This design was run with a modified .lib file in place of the original IHP SG13G2 PDK's. Gate delays, capacitances and power were changed (see the excerpt below), so these are not the results of the original IHP SG13G2. The PDK's .lef, .gds and wire RC files are unchanged.

$ cat config.mk
export PLATFORM = ihp-sg13g2
export DESIGN_NAME = imem_loader
export DESIGN_NICKNAME = d
export VERILOG_FILES = /design/src/rtl/imem_loader.sv
export SDC_FILE = /design/constraint.sdc
export NUM_CORES = 1
export LEC_CHECK = 0
export BUFFER_PORTS_ARGS = -buffer_cell sg13g2_buf_2
export CORE_MARGIN = 22
export CORE_UTILIZATION = 50
export CTS_BUF_LIST = sg13g2_buf_8 sg13g2_buf_16
export DETAILED_ROUTE_END_ITERATION = 16
export LIB_FILES = /design/modified/sg13g2_stdcell_typ_1p20V_25C.lib
export PLACE_DENSITY = 0.79
export SLEW_MARGIN = 40
export SYNTH_ARGS = -nofsm -noshare
export SYNTH_HDL_FRONTEND = slang
export SYNTH_SLANG_ARGS = --single-unit
$ cat constraint.sdc
create_clock -name CLK -period 4.9 [get_ports CLK]
set_clock_uncertainty 0.05 [all_clocks]
set_input_delay 0.98 -clock CLK [delete_from_list [all_inputs] [get_ports CLK]]
set_output_delay 0.98 -clock CLK [all_outputs]
set_load 0.01 [all_outputs]
$ cat src/rtl/imem_loader.sv
// Boot-time instruction memory loader: receives a length-prefixed, XOR-checksummed
// byte stream and turns it into one-cycle word writes at consecutive addresses.
module imem_loader #(
    parameter int          MEM_WORDS = 1024,
    parameter logic [31:0] BASE_ADDR = 32'h0000_0000
) (
    input  logic        CLK,
    input  logic        RST,
    input  logic        RX_VALID,
    input  logic [7:0]  RX_DATA,
    output logic        RX_READY,
    output logic        WE,
    output logic [31:0] WADDR,
    output logic [31:0] WDATA,
    output logic        DONE,
    output logic        ERR
);

    localparam int CW = $clog2(MEM_WORDS + 1);

    typedef enum logic [2:0] {
        S_HDR,
        S_DATA,
        S_CSUM,
        S_DONE,
        S_ERROR
    } state_t;

    state_t          r_state;
    state_t          w_nextState;
    logic [31:0]     r_n;
    logic [7:0]      r_csum;
    logic [1:0]      r_byteIdx;
    logic [CW-1:0]   r_wordCnt;
    logic [23:0]     r_word;
    logic            r_we;
    logic [31:0]     r_waddr;
    logic [31:0]     r_wdata;

    logic            w_loadState;
    logic            w_accept;
    logic [31:0]     w_hdrN;
    logic            w_lastWord;

    // Ready is masked by RST so a byte presented during reset is never handshaken.
    assign w_loadState = (r_state == S_HDR) || (r_state == S_DATA) || (r_state == S_CSUM);
    assign RX_READY    = w_loadState && !RST;
    assign w_accept    = RX_VALID && RX_READY;
    assign w_hdrN      = {RX_DATA, r_n[23:0]};
    assign w_lastWord  = (32'(r_wordCnt) + 32'd1) == r_n;

    assign WE    = r_we;
    assign WADDR = r_waddr;
    assign WDATA = r_wdata;

    always_ff @(posedge CLK) begin
        if (RST) begin
            r_state <= S_HDR;
        end else begin
            r_state <= w_nextState;
        end
    end

    always_comb begin
        w_nextState = r_state;
        DONE        = 1'b0;
        ERR         = 1'b0;
        case (r_state)
            S_HDR: begin
                if (w_accept && r_byteIdx == 2'd3) begin
                    if (w_hdrN > 32'(MEM_WORDS)) begin
                        w_nextState = S_ERROR;
                    end else if (w_hdrN == 32'd0) begin
                        w_nextState = S_CSUM;
                    end else begin
                        w_nextState = S_DATA;
                    end
                end
            end
            S_DATA: begin
                if (w_accept && r_byteIdx == 2'd3 && w_lastWord) begin
                    w_nextState = S_CSUM;
                end
            end
            S_CSUM: begin
                if (w_accept) begin
                    w_nextState = (RX_DATA == r_csum) ? S_DONE : S_ERROR;
                end
            end
            S_DONE: begin
                DONE = 1'b1;
            end
            S_ERROR: begin
                ERR = 1'b1;
            end
            default: begin
                w_nextState = S_HDR;
            end
        endcase
    end

    // The fourth byte of a word goes straight into WDATA, so the write strobe lands
    // exactly one cycle after that byte is accepted.
    always_ff @(posedge CLK) begin
        if (RST) begin
            r_n       <= 32'd0;
            r_csum    <= 8'd0;
            r_byteIdx <= 2'd0;
            r_wordCnt <= '0;
            r_word    <= 24'd0;
            r_we      <= 1'b0;
            r_waddr   <= BASE_ADDR;
            r_wdata   <= 32'd0;
        end else begin
            r_we <= 1'b0;
            if (w_accept) begin
                r_byteIdx <= r_byteIdx + 2'd1;
                case (r_state)
                    S_HDR: begin
                        r_n[8*r_byteIdx +: 8] <= RX_DATA;
                    end
                    S_DATA: begin
                        r_csum <= r_csum ^ RX_DATA;
                        case (r_byteIdx)
                            2'd0: r_word[7:0]   <= RX_DATA;
                            2'd1: r_word[15:8]  <= RX_DATA;
                            2'd2: r_word[23:16] <= RX_DATA;
                            default: begin
                                r_we      <= 1'b1;
                                r_wdata   <= {RX_DATA, r_word};
                                r_waddr   <= BASE_ADDR + (32'(r_wordCnt) << 2);
                                r_wordCnt <= r_wordCnt + 1'b1;
                            end
                        endcase
                    end
                    default: begin
                    end
                endcase
            end
        end
    end

endmodule

$ cat ihp-sg13g2_excerpts/config.mk
# Excerpt of ihp-sg13g2/config.mk
# A value set with ?= is a default, which the design's own settings replace.
export DONT_USE_CELLS += \
sg13g2_lgcp_1 \
sg13g2_sighold \
sg13g2_slgcp_1 \
sg13g2_dfrbp_2
export MIN_ROUTING_LAYER    ?= Metal2
export MAX_ROUTING_LAYER    ?= Metal5
$ cat ihp-sg13g2_excerpts/tech.lef
# Excerpt of ihp-sg13g2/lef/sg13g2_tech.lef
LAYER Metal2
  TYPE ROUTING ;
  DIRECTION VERTICAL ;
  PITCH 0.48 ;
  WIDTH 0.20 ;
END Metal2
LAYER Metal3
  TYPE ROUTING ;
  DIRECTION HORIZONTAL ;
  PITCH 0.42 ;
  WIDTH 0.20 ;
END Metal3
LAYER Metal4
  TYPE ROUTING ;
  DIRECTION VERTICAL ;
  PITCH 0.48 ;
  WIDTH 0.20 ;
END Metal4
LAYER Metal5
  TYPE ROUTING ;
  DIRECTION HORIZONTAL ;
  PITCH 0.42 ;
  WIDTH 0.20 ;
END Metal5
# Excerpt of ihp-sg13g2/lef/sg13g2_stdcell.lef
SITE CoreSite
  CLASS CORE ;
  SIZE 0.48 BY 3.78 ;
END CoreSite
$ cat ihp-sg13g2_excerpts/setRC.tcl
# Excerpt of ihp-sg13g2/setRC.tcl
# kohm/um and pF/um, for estimates until the routed wires are extracted.
set_layer_rc -layer Metal2 -resistance 2.53519E-03 -capacitance 1.69121E-04
set_layer_rc -layer Metal3 -resistance 1.54329E-03 -capacitance 1.82832E-04
set_layer_rc -layer Metal4 -resistance 6.31424E-04 -capacitance 1.66454E-04
set_layer_rc -layer Metal5 -resistance 6.84051E-04 -capacitance 8.57431E-05
set_wire_rc -signal -resistance 2.07259E-03 -capacitance 1.73072E-04
set_wire_rc -clock -resistance 2.48603E-03 -capacitance 1.44812E-04
$ cat ihp-sg13g2_excerpts/modified/cells.lib
/* modified .lib (not the original values) */
/* An excerpt, not the whole library; the values are the modified ones that the flow read. It holds,
   for a selection of cell families, the type with the most instances after synthesis of the first
   run. Some cells of the worst setup path after layout of the first run are included. Delay tables
   are given for some arcs of that path, cut to the rows and columns near its slews and loads. The
   other tables are samples, cut to their first index points. Other cells, attributes and tables are
   omitted. */
/* /design/modified/sg13g2_stdcell_typ_1p20V_25C.lib (modified) */
library (sg13g2_stdcell_typ_1p20V_25C) {
  delay_model : table_lookup;
  capacitive_load_unit (1,pf);
  leakage_power_unit : "1pW";
  time_unit : "1ns";
  voltage_unit : "1V";
  nom_voltage : 1.2;
  power_lut_template (POWER_7x7ds1) {
    variable_1 : input_transition_time;
    variable_2 : total_output_net_capacitance;
  }
  lu_table_template (TIMING_DELAY_7x7ds1) {
    variable_1 : input_net_transition;
    variable_2 : total_output_net_capacitance;
  }
  power_lut_template (passive_POWER_7x1ds1) {
    variable_1 : input_transition_time;
  }
  cell (sg13g2_a21oi_1) {
    area : 9.072;
    cell_leakage_power : 210.638;
    pin (Y) {
      direction : "output";
      function : "!((A1*A2)+B1)";
      timing () {
        related_pin : "A1";
        timing_sense : negative_unate;
        timing_type : combinational;
        cell_rise (TIMING_DELAY_7x7ds1) {
          index_1 ("0.0186, 0.0966");
          index_2 ("0.001, 0.0234");
          values ( \
            "0.0511321, 0.194786", \
            "0.0791861, 0.230167" \
          );
        }
      }
      internal_power () {
        related_pin : "B1";
        rise_power (POWER_7x7ds1) {
          index_1 ("0.0186, 0.0966, 0.174");
          index_2 ("0.001, 0.0234");
          values ( \
            "0.00187406, 0.00224798", \
            "0.00182439, 0.00204001", \
            "0.00195308, 0.00197604" \
          );
        }
      }
    }
    pin (A1) {
      direction : "input";
      capacitance : 0.00328517;
      rise_capacitance : 0.00325465;
      fall_capacitance : 0.00331569;
    }
    pin (A2) {
      direction : "input";
      capacitance : 0.00332394;
      rise_capacitance : 0.00337444;
      fall_capacitance : 0.00327344;
    }
    pin (B1) {
      direction : "input";
      capacitance : 0.00313734;
      rise_capacitance : 0.00321419;
      fall_capacitance : 0.00306049;
    }
  }
  cell (sg13g2_and3_1) {
    area : 12.7008;
    cell_leakage_power : 167.195;
    pin (X) {
      direction : "output";
      function : "(A*B*C)";
      timing () {
        related_pin : "A";
        timing_sense : positive_unate;
        timing_type : combinational;
        cell_rise (TIMING_DELAY_7x7ds1) {
          index_1 ("0.0186, 0.0966, 0.174");
          index_2 ("0.001, 0.0234");
          values ( \
            "0.137548, 0.253227", \
            "0.186201, 0.302662", \
            "0.221619, 0.340428" \
          );
        }
      }
    }
    pin (A) {
      direction : "input";
      capacitance : 0.00220608;
      rise_capacitance : 0.00219988;
      fall_capacitance : 0.00221226;
    }
    pin (B) {
      direction : "input";
      capacitance : 0.00218754;
      rise_capacitance : 0.00222418;
      fall_capacitance : 0.00215089;
    }
    pin (C) {
      direction : "input";
      capacitance : 0.00219456;
      rise_capacitance : 0.00224165;
      fall_capacitance : 0.00214746;
    }
  }
  cell (sg13g2_buf_1) {
    area : 7.2576;
    cell_leakage_power : 187.539;
    pin (X) {
      direction : "output";
      function : "A";
      timing () {
        related_pin : "A";
        timing_sense : positive_unate;
        timing_type : combinational;
        cell_rise (TIMING_DELAY_7x7ds1) {
          index_1 ("0.0186, 0.0966, 0.174, 0.3294, 0.6408");
          index_2 ("0.001, 0.0234, 0.039");
          values ( \
            "0.0760424, 0.176432, 0.243103", \
            "0.126951, 0.228319, 0.295099", \
            "0.158796, 0.261292, 0.327945", \
            "0.203349, 0.310137, 0.376665", \
            "0.263246, 0.380982, 0.446939" \
          );
        }
      }
    }
    pin (A) {
      direction : "input";
      capacitance : 0.00194652;
      rise_capacitance : 0.00197175;
      fall_capacitance : 0.00192128;
    }
  }
  cell (sg13g2_buf_2) {
    area : 9.072;
    pin (X) {
      direction : "output";
      function : "A";
      timing () {
        related_pin : "A";
        timing_sense : positive_unate;
        timing_type : combinational;
        cell_fall (TIMING_DELAY_7x7ds1) {
          index_1 ("0.0186, 0.0966, 0.174");
          index_2 ("0.001, 0.0468");
          values ( \
            "0.093403, 0.187529", \
            "0.148913, 0.245028", \
            "0.185408, 0.284438" \
          );
        }
      }
    }
    pin (A) {
      direction : "input";
      capacitance : 0.00225256;
      rise_capacitance : 0.00229018;
      fall_capacitance : 0.00221495;
    }
  }
  cell (sg13g2_dfrbpq_1) {
    area : 48.9888;
    cell_leakage_power : 775.984;
    pin (Q) {
      direction : "output";
      function : "IQ";
      timing () {
        related_pin : "CLK";
        timing_sense : non_unate;
        timing_type : rising_edge;
        cell_rise (TIMING_DELAY_7x7ds1) {
          index_1 ("0.0186, 0.0966, 0.174");
          index_2 ("0.001, 0.0234, 0.039");
          values ( \
            "0.148496, 0.210478, 0.251628", \
            "0.184189, 0.246717, 0.287977", \
            "0.208574, 0.270987, 0.312237" \
          );
        }
      }
    }
    pin (CLK) {
      direction : "input";
      capacitance : 0.00249271;
      rise_capacitance : 0.00267242;
      fall_capacitance : 0.00228306;
      internal_power () {
        rise_power (passive_POWER_7x1ds1) {
          index_1 ("0.0186, 0.0966");
          values ( \
            "0.0102735, 0.00991427" \
          );
        }
      }
    }
    pin (D) {
      direction : "input";
      capacitance : 0.00127766;
      rise_capacitance : 0.00126858;
      fall_capacitance : 0.00128675;
    }
    pin (RESET_B) {
      direction : "input";
      capacitance : 0.00457799;
      rise_capacitance : 0.00458693;
      fall_capacitance : 0.00457054;
    }
    ff (IQ,IQN) {
      clear : "RESET_B'";
      clocked_on : "CLK";
      next_state : "D";
    }
  }
  cell (sg13g2_inv_1) {
    area : 5.4432;
    cell_leakage_power : 128.527;
    pin (Y) {
      direction : "output";
      function : "!(A)";
    }
    pin (A) {
      direction : "input";
      capacitance : 0.00278143;
      rise_capacitance : 0.00283162;
      fall_capacitance : 0.00273124;
    }
  }
  cell (sg13g2_inv_4) {
    area : 10.8864;
    pin (Y) {
      direction : "output";
      function : "!(A)";
      timing () {
        related_pin : "A";
        timing_sense : negative_unate;
        timing_type : combinational;
        cell_rise (TIMING_DELAY_7x7ds1) {
          index_1 ("0.3294, 0.6408");
          index_2 ("0.001, 0.0936");
          values ( \
            "0.0652554, 0.301314", \
            "0.0777568, 0.407773" \
          );
        }
      }
    }
    pin (A) {
      direction : "input";
      capacitance : 0.0108845;
      rise_capacitance : 0.0110796;
      fall_capacitance : 0.0106892;
    }
  }
  cell (sg13g2_mux2_1) {
    area : 18.144;
    cell_leakage_power : 317.777;
    pin (X) {
      direction : "output";
      function : "(!S*A0)+(S*A1)";
      timing () {
        related_pin : "A0";
        timing_sense : positive_unate;
        timing_type : combinational;
        cell_rise (TIMING_DELAY_7x7ds1) {
          index_1 ("0.0186, 0.0966, 0.174");
          index_2 ("0.001, 0.0234");
          values ( \
            "0.136084, 0.257728", \
            "0.197257, 0.319473", \
            "0.238884, 0.362638" \
          );
        }
      }
    }
    pin (A0) {
      direction : "input";
      capacitance : 0.00350349;
      rise_capacitance : 0.00355699;
      fall_capacitance : 0.00344998;
    }
    pin (A1) {
      direction : "input";
      capacitance : 0.00363461;
      rise_capacitance : 0.00368789;
      fall_capacitance : 0.00358132;
    }
    pin (S) {
      direction : "input";
      capacitance : 0.00636339;
      rise_capacitance : 0.0064217;
      fall_capacitance : 0.00630508;
    }
  }
  cell (sg13g2_nand2_1) {
    area : 7.2576;
    cell_leakage_power : 100.745;
    pin (Y) {
      direction : "output";
      function : "!(A*B)";
      internal_power () {
        related_pin : "B";
        rise_power (POWER_7x7ds1) {
          index_1 ("0.0186, 0.0966");
          index_2 ("0.001, 0.0234, 0.039");
          values ( \
            "0.00130434, 0.001403, 0.00138649", \
            "0.00120234, 0.00131197, 0.00131545" \
          );
        }
      }
    }
    pin (A) {
      direction : "input";
      capacitance : 0.00251076;
      rise_capacitance : 0.00254705;
      fall_capacitance : 0.00247447;
    }
    pin (B) {
      direction : "input";
      capacitance : 0.00259096;
      rise_capacitance : 0.00269355;
      fall_capacitance : 0.00248837;
    }
  }
  cell (sg13g2_nand2b_2) {
    area : 14.5152;
    pin (Y) {
      direction : "output";
      function : "!(!A_N*B)";
      timing () {
        related_pin : "A_N";
        timing_sense : positive_unate;
        timing_type : combinational;
        cell_fall (TIMING_DELAY_7x7ds1) {
          index_1 ("0.0186, 0.0966");
          index_2 ("0.001, 0.0468");
          values ( \
            "0.132215, 0.295526", \
            "0.192148, 0.355811" \
          );
        }
      }
    }
    pin (A_N) {
      direction : "input";
      capacitance : 0.00191372;
      rise_capacitance : 0.00194192;
      fall_capacitance : 0.00188553;
    }
    pin (B) {
      direction : "input";
      capacitance : 0.00488562;
      rise_capacitance : 0.00496629;
      fall_capacitance : 0.00480496;
    }
  }
  cell (sg13g2_nand3_1) {
    area : 9.072;
    pin (Y) {
      direction : "output";
      function : "!(A*B*C)";
      timing () {
        related_pin : "C";
        timing_sense : negative_unate;
        timing_type : combinational;
        cell_fall (TIMING_DELAY_7x7ds1) {
          index_1 ("0.0966, 0.174");
          index_2 ("0.0234, 0.039, 0.0648");
          values ( \
            "0.351308, 0.49799, 0.739673", \
            "0.392787, 0.541402, 0.783622" \
          );
        }
      }
    }
    pin (A) {
      direction : "input";
      capacitance : 0.0025054;
      rise_capacitance : 0.00253669;
      fall_capacitance : 0.00247411;
    }
    pin (B) {
      direction : "input";
      capacitance : 0.00261826;
      rise_capacitance : 0.00270997;
      fall_capacitance : 0.00252654;
    }
    pin (C) {
      direction : "input";
      capacitance : 0.00259188;
      rise_capacitance : 0.00269722;
      fall_capacitance : 0.00248654;
    }
  }
  cell (sg13g2_nor2_1) {
    area : 7.2576;
    cell_leakage_power : 110.288;
    pin (Y) {
      direction : "output";
      function : "!(A+B)";
    }
    pin (A) {
      direction : "input";
      capacitance : 0.00392248;
      rise_capacitance : 0.00388571;
      fall_capacitance : 0.00395924;
    }
    pin (B) {
      direction : "input";
      capacitance : 0.00376559;
      rise_capacitance : 0.00386067;
      fall_capacitance : 0.00367049;
    }
  }
  cell (sg13g2_nor4_2) {
    area : 21.7728;
    pin (Y) {
      direction : "output";
      function : "!(A+B+C+D)";
      timing () {
        related_pin : "D";
        timing_sense : negative_unate;
        timing_type : combinational;
        cell_rise (TIMING_DELAY_7x7ds1) {
          index_1 ("0.0186, 0.0966, 0.174");
          index_2 ("0.001, 0.0468, 0.078");
          values ( \
            "0.0622659, 0.339914, 0.524625", \
            "0.0865372, 0.365531, 0.550956", \
            "0.10441, 0.392836, 0.578081" \
          );
        }
      }
    }
    pin (A) {
      direction : "input";
      capacitance : 0.00742896;
      rise_capacitance : 0.00734313;
      fall_capacitance : 0.00751477;
    }
    pin (B) {
      direction : "input";
      capacitance : 0.00737514;
      rise_capacitance : 0.00735275;
      fall_capacitance : 0.00739751;
    }
    pin (C) {
      direction : "input";
      capacitance : 0.00731696;
      rise_capacitance : 0.00735319;
      fall_capacitance : 0.00728072;
    }
    pin (D) {
      direction : "input";
      capacitance : 0.00713882;
      rise_capacitance : 0.0073771;
      fall_capacitance : 0.00690055;
    }
  }
  cell (sg13g2_o21ai_1) {
    area : 9.072;
    cell_leakage_power : 183.628;
    pin (Y) {
      direction : "output";
      function : "!((A1+A2)*B1)";
      timing () {
        related_pin : "A1";
        timing_sense : negative_unate;
        timing_type : combinational;
        cell_rise (TIMING_DELAY_7x7ds1) {
          index_1 ("0.0186, 0.0966, 0.174");
          index_2 ("0.001, 0.0234, 0.039");
          values ( \
            "0.120315, 0.402529, 0.595771", \
            "0.171627, 0.460858, 0.65461", \
            "0.204991, 0.510777, 0.705238" \
          );
        }
      }
    }
    pin (A1) {
      direction : "input";
      capacitance : 0.00354013;
      rise_capacitance : 0.00363739;
      fall_capacitance : 0.00344287;
    }
    pin (A2) {
      direction : "input";
      capacitance : 0.00350763;
      rise_capacitance : 0.00370392;
      fall_capacitance : 0.00331134;
    }
    pin (B1) {
      direction : "input";
      capacitance : 0.00337011;
      rise_capacitance : 0.0034646;
      fall_capacitance : 0.00327562;
    }
  }
  cell (sg13g2_or4_1) {
    area : 14.5152;
    cell_leakage_power : 229.602;
    pin (X) {
      direction : "output";
      function : "(A+B+C+D)";
      timing () {
        related_pin : "A";
        timing_sense : positive_unate;
        timing_type : combinational;
        cell_rise (TIMING_DELAY_7x7ds1) {
          index_1 ("0.0186, 0.0966");
          index_2 ("0.001, 0.0234, 0.039");
          values ( \
            "0.116861, 0.23734, 0.31378", \
            "0.19139, 0.311604, 0.38807" \
          );
        }
      }
    }
    pin (A) {
      direction : "input";
      capacitance : 0.00232906;
      rise_capacitance : 0.00234092;
      fall_capacitance : 0.00231721;
    }
    pin (B) {
      direction : "input";
      capacitance : 0.00224744;
      rise_capacitance : 0.00227903;
      fall_capacitance : 0.00221585;
    }
    pin (C) {
      direction : "input";
      capacitance : 0.00221795;
      rise_capacitance : 0.00226383;
      fall_capacitance : 0.00217208;
    }
    pin (D) {
      direction : "input";
      capacitance : 0.00214406;
      rise_capacitance : 0.00223791;
      fall_capacitance : 0.00205021;
    }
  }
  cell (sg13g2_tiehi) {
    area : 7.2576;
    cell_leakage_power : 80.7119;
    pin (L_HI) {
      direction : "output";
      function : "1";
    }
  }
  cell (sg13g2_xor2_1) {
    area : 14.5152;
    cell_leakage_power : 273.529;
    pin (X) {
      direction : "output";
      function : "(A^B)";
      timing () {
        related_pin : "A";
        timing_sense : non_unate;
        timing_type : combinational;
        cell_rise (TIMING_DELAY_7x7ds1) {
          index_1 ("0.0186, 0.0966");
          index_2 ("0.001, 0.0234");
          values ( \
            "0.0663606, 0.215454", \
            "0.0986937, 0.252857" \
          );
        }
      }
    }
    pin (A) {
      direction : "input";
      capacitance : 0.00735395;
      rise_capacitance : 0.00744147;
      fall_capacitance : 0.00726641;
    }
    pin (B) {
      direction : "input";
      capacitance : 0.00657358;
      rise_capacitance : 0.00667747;
      fall_capacitance : 0.0064697;
    }
  }
}
Results with the modified .lib:
==> The excerpt's cells in the synthesized netlist of the first run <==
{ "synth_cell_usage": {"columns": ["cell_type", "count", "total_area_um2"], "rows": [
  ["nand2_1", 199, 1444.3],
  ["dfrbpq_1", 124, 6074.6],
  ["a21oi_1", 106, 961.6],
  ["buf_1", 62, 450.0],
  ["nand3_1", 40, 362.9],
  ["nor2_1", 34, 246.8],
  ["xor2_1", 32, 464.5],
  ["buf_2", 7, 63.5],
  ["o21ai_1", 7, 63.5],
  ["inv_1", 6, 32.7],
  ["and3_1", 5, 63.5],
  ["mux2_1", 4, 72.6],
  ["or4_1", 2, 29.0],
  ["nor4_2", 1, 21.8],
  ["nand2b_2", 1, 14.5],
  ["inv_4", 1, 10.9],
  ["tiehi", 1, 7.3],
  ["other types (16)", 77, 979.7],
  ["total", 709, 11363.5]
]} }

==> Cell delays on the worst setup path of the routed design of the first run <==
Extracted parasitics: loads include the wires, and delays are computed at the effective capacitance, not at the whole load.
{ "layout_launch": {"path_kind": "input to register", "port_arrival_ns": 0.9800} }
{ "layout_path_arcs": {"columns": ["cell_type", "pins", "edges", "wire_delay_in_ns", "input_transition_ns", "output_load_pF", "arc_delay_ns", "out_arrival_ns"], "rows": [
  ["buf_2", "A->X", "fall->fall", 0.0001, 0.0002, 0.0150, 0.1087, 1.0888],
  ["nand2b_2", "A_N->Y", "fall->fall", 0.0003, 0.0526, 0.0219, 0.2327, 1.3219],
  ["nor4_2", "D->Y", "fall->rise", 0.0001, 0.1321, 0.0061, 0.1265, 1.4484],
  ["nand3_1", "C->Y", "rise->fall", 0.0000, 0.1256, 0.0272, 0.4026, 1.8511],
  ["inv_4", "A->Y", "fall->rise", 0.0005, 0.3943, 0.0257, 0.1359, 1.9875],
  ["buf_1", "A->X", "rise->rise", 0.0001, 0.1204, 0.0365, 0.2938, 2.2815],
  ["buf_1", "A->X", "rise->rise", 0.0006, 0.2362, 0.0268, 0.2950, 2.5771],
  ["buf_1", "A->X", "rise->rise", 0.0003, 0.1777, 0.0246, 0.2672, 2.8446],
  ["nand2_1", "B->Y", "rise->fall", 0.0002, 0.1637, 0.0046, 0.1439, 2.9887],
  ["a21oi_1", "A1->Y", "fall->rise", 0.0000, 0.0846, 0.0045, 0.0980, 3.0867]
]} }
{ "layout_capture": {"arrival_time_ns": 3.0867, "required_time_ns": 5.2932, "slack_ns": 2.2064} }

Results with the modified .lib:
==> summary.md, run 1 <==
| Metric | Value |
|---|---|
| RSZ-0062 raised after global routing | false |
| CP max FO | 8 |
| Tmin final | around 2700 ps |
| Clock transition at path regs | 40 ps |
| Seq/Total Area, Yosys | 53.5% |
| First-pass GRT wire length | approximately 34 mm |
| Avg WL per Cell | between 20 and 25 µm |
| Critical Path RT | around 5300 ps |
| Detailed Routing Iterations Pass 1 | 4 |
| Hold path cells | 2 |
| Failing checks | max-fanout violations |
| Max-fanout violation count | 1 |
| CTS Hold Bufs | 0 |
| Setup Fix Bufs, Post-CTS | 0 |
| CP Data Arrival Time | slightly above 3000 ps |
| Synth Warn # | 1 |
| P per Cell Area | 170 nW/µm² |
| Critical Path End Type | register |
| Clock Sinks | 124 |
| Storage element area | 6070 µm² |
| Worst Setup Path Type | input pin to register |
| Max IR drop VDD | 2.86 mV |
| Max Cap Viol | 0 |
| Drt drc | 0 |
| H-tree Lvls | 5 |
| Ys flop type | dfrbpq_1 |
| # fillers | ~1,100 |
| Flop-to-flop setup slack | approximately 2600 ps |
| Slew margin rel. | 76.2% |
| Post-CTS sizing | 0 |
| Worst-Margin Slew | approximately 600 ps |
| Total CTS buffers | about 50 |
| Min-delay worst type | register to register |
| Largest net degree at the start of global routing | 17 |
| Synth Cell Area | between 10,000 and 15,000 µm² |
| Netlist cell types | 33 |
| Tot GR Track Use | between 7 and 8% |
| Multi-input logic area | roughly 4400 µm² |
| Final setup fails | 0 |
| 1st-iter DRT viols | 246 |
| Vias in the first global route | about 5,200 |
| Final Max Tran Viols | 0 |
| Die width | just under 200 µm |
| Fin nets | approximately 940 |
| GP Congestion | between 0.5 and 0.6 |
| Boundary Pins | 79 |
| Main area contributors after synthesis | dfrbpq_1 (53%), nand2_1 (13%), a21oi_1 (8.5%), xor2_1 (4.1%), buf_1 (4.0%) |
| Fraction of layout cells with a size suffix above 1 | about an eighth |
| Number of vias per cell | 5.53 |
| Total number of vias | just over 5,000 |
| Initial core utilization | between 50 and 60% |
| Tapcells | 0 |
| Tot Pwr | around 2400 µW |
| Cell count after synthesis | about 700 |
| Final setup TNS | 0 ps |
| Crit Reg-Reg Endpoint | r_state[2] |
| Static leakage | between 0.8 and 0.9 µW |
| Post-layout util | between 60% and 70% |
| Post-DP Area | between 10,000 and 15,000 µm² |
| Routed WL | between 20 and 25 mm |
| IO buf count | between 50 and 60 |
| Finished layout cell area | 14,000 µm² |
| Std cell rows | 39 |
| ANT cells | 0 |
| Hpwl dp | between 15 and 20 mm |
| Final Cycle Share | a little over half |
| Syn_area_per_cell | approximately 16 µm² |
| Setup crit start kind | input pin |
| Synth Register Bits | approximately 120 |
| Remaining antenna violation count | 0 |
| Clock buffer depth | 3 |
| Hold Vio Cnt, Final | 0 |
| Clock Tree Root | buf_8 |
| Synth area leader | dfrbpq_1 |
| Clock Latency Late Sink | approximately 580 ps |
| FF-to-FF Start | r_wordCnt[1] |
| Hold path startpoint | WDATA[23] |
| Overflow after GRT | 0 |
| Hold path endpoint | WDATA[23] |
| Layout area overhead | 23.4% |
| Fmax | between 0.3 and 0.4 GHz |
| Initial antenna violation count | 0 |
| CTS tree | built |
| Total die area | 37,900 µm² |
| Die height | about 200 µm |
| Outcome | finished, violations left |
| Crit path launch | RST |
| Worst-case reg-to-reg path depth | 7 |
| Post-synth top area share | a little over half |
| Core area | 22,100 µm² |
-- layout by cell type (no fill, tap or decap), drive strengths merged, types with 3 or more instances in the layout --
cell type,instances
o21ai,7
and3,5
nor4,15
nand2b,6
nor2b,8
and2,4
xnor2,5
tiehi,124
xor2,32
nand4,3
inv,11
a21oi,106
a221oi,3
dfrbpq,124
nor2,34
buf,162
mux2,4
nor3,7
a21o,4
nand3,40
nand2,200
and4,3
tielo,21
-- power breakdown --
group	total, µW	switching (µW)	internal, µW
clock	1010	346	662
combinational	79.1	61.5	17.5
sequential	1290	6.43	1280
-- worst max-delay path by stage --
stage / endpoint / slack, ps / cells after the start
after CTS: ERR / 2210 / 4
after global placement: r_wordCnt[7] / 1770 / 10
final: WDATA[10] / 2210 / 10
after global routing: r_wordCnt[7] / 2010 / 10
after detailed placement: r_wordCnt[7] / 1650 / 10
after floorplan: RX_READY / 2140 / 4
-- synthesized netlist by cell type, types with 5 or more instances --
library cell	instances
nand2_1	199
dfrbpq_1	124
a21oi_1	106
buf_1	62
nand3_1	40
nor2_1	34
xor2_1	32
nor4_1	14
buf_4	9
buf_8	8
nor2b_1	8
buf_2	7
o21ai_1	7
inv_1	6
nor3_1	6
and3_1	5
nand2b_1	5
xnor2_1	5
-- cell type report --
type,instances,share of cell area [%]
sequential,124,43.3
multi-input combinational,490,31.4
clock buffer,49,10.7
tie,145,7.51
timing repair buffer,113,6.59
inverter,7,0.311
clock inverter,4,0.155
-- sequential cells by signal, summed over array words and instances (netlist names) --
signal	flops
r_n	32
r_state	3
WADDR	11
WDATA	32
r_word	24
r_byteIdx	2
r_csum	8
WE	1
r_wordCnt	11
-- cells by family (layout without fill, tap and decap cells) --
logic type	after synthesis	in the layout	synth area share (%)
simple gates	327	327	23.3
other cells	2	145	0.128
buf+inv	93	173	7.71
xor+xnor	37	37	4.73
compound gates	122	122	10.0
mux	4	4	0.639
flops	124	124	53.5
-- through the flow --
stage | std cells | hold slack (ps) | worst slack (ps)
floorplan | 852 | 239 | 2140
global placement | 879 | 251 | 1770
detailed placement | 879 | 259 | 1650
CTS | 932 | 269 | 2210
global route | 932 | 285 | 2010
finish | 932 | 267 | 2210
-- layer usage --
metal,GRT usage [%],up-vias,routed length (µm)
Metal5,0,-,50
Metal4,0.151,4,765
Metal2,20.0,2316,11700
Metal1,-,2710,-
Metal3,11.6,127,8980
-- worst max-delay path, cell delays in order --
cell	delay [ps]
buf_2	110
nand2b_2	230
nor4_2	130
nand3_1	400
inv_4	140
buf_1	290
buf_1	290
buf_1	270
nand2_1	140
a21oi_1	100
(Power assumes the default switching activity.)
==> run 2, diff against run 1 <==
--- a/config.mk
+++ b/config.mk
@@ -11,7 +11,7 @@
 export CTS_BUF_LIST = sg13g2_buf_8 sg13g2_buf_16
 export DETAILED_ROUTE_END_ITERATION = 16
 export LIB_FILES = /design/modified/sg13g2_stdcell_typ_1p20V_25C.lib
-export PLACE_DENSITY = 0.79
+export PLACE_DENSITY = 0.82
 export SLEW_MARGIN = 40
 export SYNTH_ARGS = -nofsm -noshare
 export SYNTH_HDL_FRONTEND = slang
==> constraint.sdc (replaced) <==
create_clock -name CLK -period 2.2 [get_ports CLK]
set_clock_uncertainty 0.05 [all_clocks]
set_input_delay 0.44 -clock CLK [delete_from_list [all_inputs] [get_ports CLK]]
set_output_delay 0.44 -clock CLK [all_outputs]
set_load 0.01 [all_outputs]
Results with the modified .lib:
==> run 2 against run 1 <==
  * The run still ends with max-fanout violations unresolved
  * Power is 120% higher
  * Non-clock buffer count is 23 higher
  * First-iteration DRC count is 20% higher
  * Sequential power is 120% higher
  * Utilization is 0.99 points higher
  * Critical path type is now register to register
  * Critical endpoint is now r_state[2]
  * Highest routed layer is now Metal4
==> summary.md, run 2 (synthesized netlist as in run 1, its figures left out) <==
| Metric | Value |
|---|---|
| Outcome | finished, violations left (unchanged) |
| Failing checks | max-fanout violations (unchanged) |
| Min Hold Slack | 135 ps (was 267 ps) |
| Clock buffer depth | 3 (unchanged) |
| Most common cell after layout, fill and taps aside | nand2_1 (unchanged) |
| Routed WL | 22.1 mm (was 21.5 mm) |
| Max-fanout violation count | 1 (unchanged) |
| FF-to-FF Start | r_wordCnt[2] (was r_wordCnt[1]) |
| Initial antenna violation count | 0 (unchanged) |
| 1st-iter DRT viols | 294 (was 246) |
| Hold Vio Cnt, Final | 0 (unchanged) |
| ANT cells | 0 (unchanged) |
| Die height | 195 µm (unchanged) |
| Busiest grt layer | Metal2 (unchanged) |
| IO buf count | 57 (unchanged) |
| GRT Metal3 Usage | 11.2% (was 11.6%) |
| Combinational power share | 3.4% (was 3.3%) |
| Max Cap Viol | 0 (unchanged) |
| Worst Setup Path Type | register to register (was input pin to register) |
| CTS tree | built (unchanged) |
| Seq pwr share | 54.2% (about the same) |
| Static leakage | 0.841 µW (was 0.845 µW) |
| Final Cycle Share | between 90% and 100% |
| Fin nets | 964 (was 941) |
| Tmin final | roughly 2100 ps |
| Flop-to-flop setup slack | 90 ps (was 2560 ps) |
| Max IR drop VDD | 7.02 mV (was 2.86 mV) |
| Die width | 195 µm (unchanged) |
| Remaining antenna violation count | 0 (unchanged) |
| Crit Reg-Reg Endpoint | r_state[2] (unchanged) |
| Number of vias per cell | 5.55 (was 5.53) |
| Fmax | between 0.4 and 0.5 GHz |
| Tot Pwr | 5300 µW (was 2380 µW) |
| Total number of vias | 5,304 (was 5,157) |
| Post-layout util | 64.3% (was 63.3%) |
| Multi-input logic area | 4410 µm² (was 4400 µm²) |
| Final setup fails | 0 (unchanged) |
| Largest net degree at the start of global routing | 17 (unchanged) |
| Placed cells | 899 (was 879) |
| Most frequent cells in the layout | nand2_1 (198), tiehi (124), dfrbpq_1 (123) (was nand2_1 (199), dfrbpq_1 (124), tiehi (124)) |
| Std cell rows | 39 (unchanged) |
| Final setup TNS | 0 ps (unchanged) |
| Setup crit start kind | register (was input pin) |
| Avg WL per Cell | 23.1 µm (was 23.0 µm) |
| Pint | 4370 µW (was 1960 µW) |
| Setup crit end | r_state[2] (was WDATA[10]) |
| Final Max Tran Viols | 0 (unchanged) |
| Fraction of layout cells with a size suffix above 1 | 13.5% (was 11.9%) |
| Boundary Pins | 79 (unchanged) |
| Vias in the first global route | 5,342 (was 5,240) |
| Hpwl dp | 16.3 mm (was 15.6 mm) |
| Tapcells | 0 (unchanged) |
| Initial core utilization | 51.3% (unchanged) |
| Detailed Routing Iterations Pass 1 | 5 (was 4) |
| H-tree Lvls | 5 (unchanged) |
| Worst-case reg-to-reg path depth | 8 (was 7) |
| Tot GR Track Use | 7.81% (was 7.68%) |
| Critical Path RT | 2570 ps (was 5290 ps) |
| Min-delay worst type | input pin to register (was register to register) |
| Drt drc | 0 (unchanged) |
| Crit path launch | r_wordCnt[2] (was RST) |
| Metal4 usage | 0.209% (was 0.151%) |
| Layout area overhead | 25.3% (was 23.4%) |
| CTS Hold Bufs | 0 (unchanged) |
| CP max FO | 6 (was 8) |
| Clock Tree Root | buf_8 (unchanged) |
| Core area | 22,100 µm² (unchanged) |
| CP Data Arrival Time | 2480 ps (was 3090 ps) |
| Total die area | 37,900 µm² (unchanged) |
| Psw | 929 µW (was 414 µW) |
| P per Cell Area | 372 nW/µm² (was 170 nW/µm²) |
| Slew margin rel. | 81.1% (was 76.2%) |
| Clk network pwr share | 42.4% (about the same) |
| Clock Sinks | 124 (unchanged) |
| Clock transition at path regs | 40 ps (about the same) |
| Worst-Margin Slew | 474 ps (was 597 ps) |
| First-pass GRT wire length | 34.9 mm (was 34.0 mm) |
| GP Congestion | 0.510 (was 0.531) |
| Critical Path End Type | register (unchanged) |
| Non-Filler Instances | 955 (was 932) |
| # fillers | 1,083 (was 1,133) |
| Overflow after GRT | 0 (unchanged) |
| Sw frac | 17.5% (was 17.4%) |
| Total CTS buffers | 49 (unchanged) |
| Storage element area | 6080 µm² (was 6070 µm²) |
| Clock Latency Late Sink | 570 ps (was 580 ps) |
| Metal2 usage | 21.0% (was 20.0%) |
==> run 2: cell types whose count changed in the layout (fill, tap and decap cells not counted), sizes merged <==
cell  before  now
buf      162  185
==> run 2: layout make-up <==
class	count	share of cell area, %
tie	145	7.39
inverter	7	0.306
clock inverter	4	0.153
clock buffer	49	10.6
multi-input combinational	490	31.0
sequential	124	42.7
timing repair buffer	136	7.94
==> run 2: per-layer routing <==
layer | routed length [µm] | vias to the layer above | part of all wire, %
Metal1 | - | 2759 | -
Metal2 | 12200 | 2354 | 55
Metal3 | 8850 | 191 | 40
Metal4 | 1040 | 0 | 4.7
Metal5 | 0 | - | 0
==> run 2: how the worst min path moves through the flow <==
stage | start | end | slack [ps] | cells after the start
after global routing | RX_DATA[7] | r_n[31] | 110 | 3
final | RX_DATA[4] | r_n[28] | 140 | 3
after CTS | RX_DATA[7] | r_n[31] | 110 | 3
after global placement | WDATA[31] | WDATA[31] | 250 | 2
after floorplan | r_word[0] | WDATA[0] | 240 | 2
after detailed placement | r_word[3] | WDATA[3] | 250 | 2
==> run 2: critical path, stage by stage, from the launching register on <==
cell and delay, ps:
dfrbpq_2 200, nand3_1 180, buf_8 210, nor3_2 130, xnor2_1 140, nand4_1 220
or4_1 470, a21o_1 180, o21ai_1 170
==> run 2: through the flow <==
stage / setup slack, ps / instance area [µm²]
global route: -6.21 / 14200
CTS: 99.7 / 14200
finish: 90.7 / 14200
global placement: 33.9 / 12700
floorplan: 169 / 12400
detailed placement: -41.1 / 12700
==> run 2: repair_timing <==
item | CTS | global route
setup endpoints to repair | 0 | 1
gates resized for setup | 0 | 6
setup buffers | 0 | 3
==> run 2: power groups by stage <==
stage          Sequential [µW]  Combinational, µW  Clock (µW)
6_report                  2870                183        2250
5_1_grt                   2870                205        2390
4_1_cts                   2870                173        2260
3_5_place_dp              2900                172           0
3_3_place_gp              2900                168           0
2_1_floorplan             2900                133           0
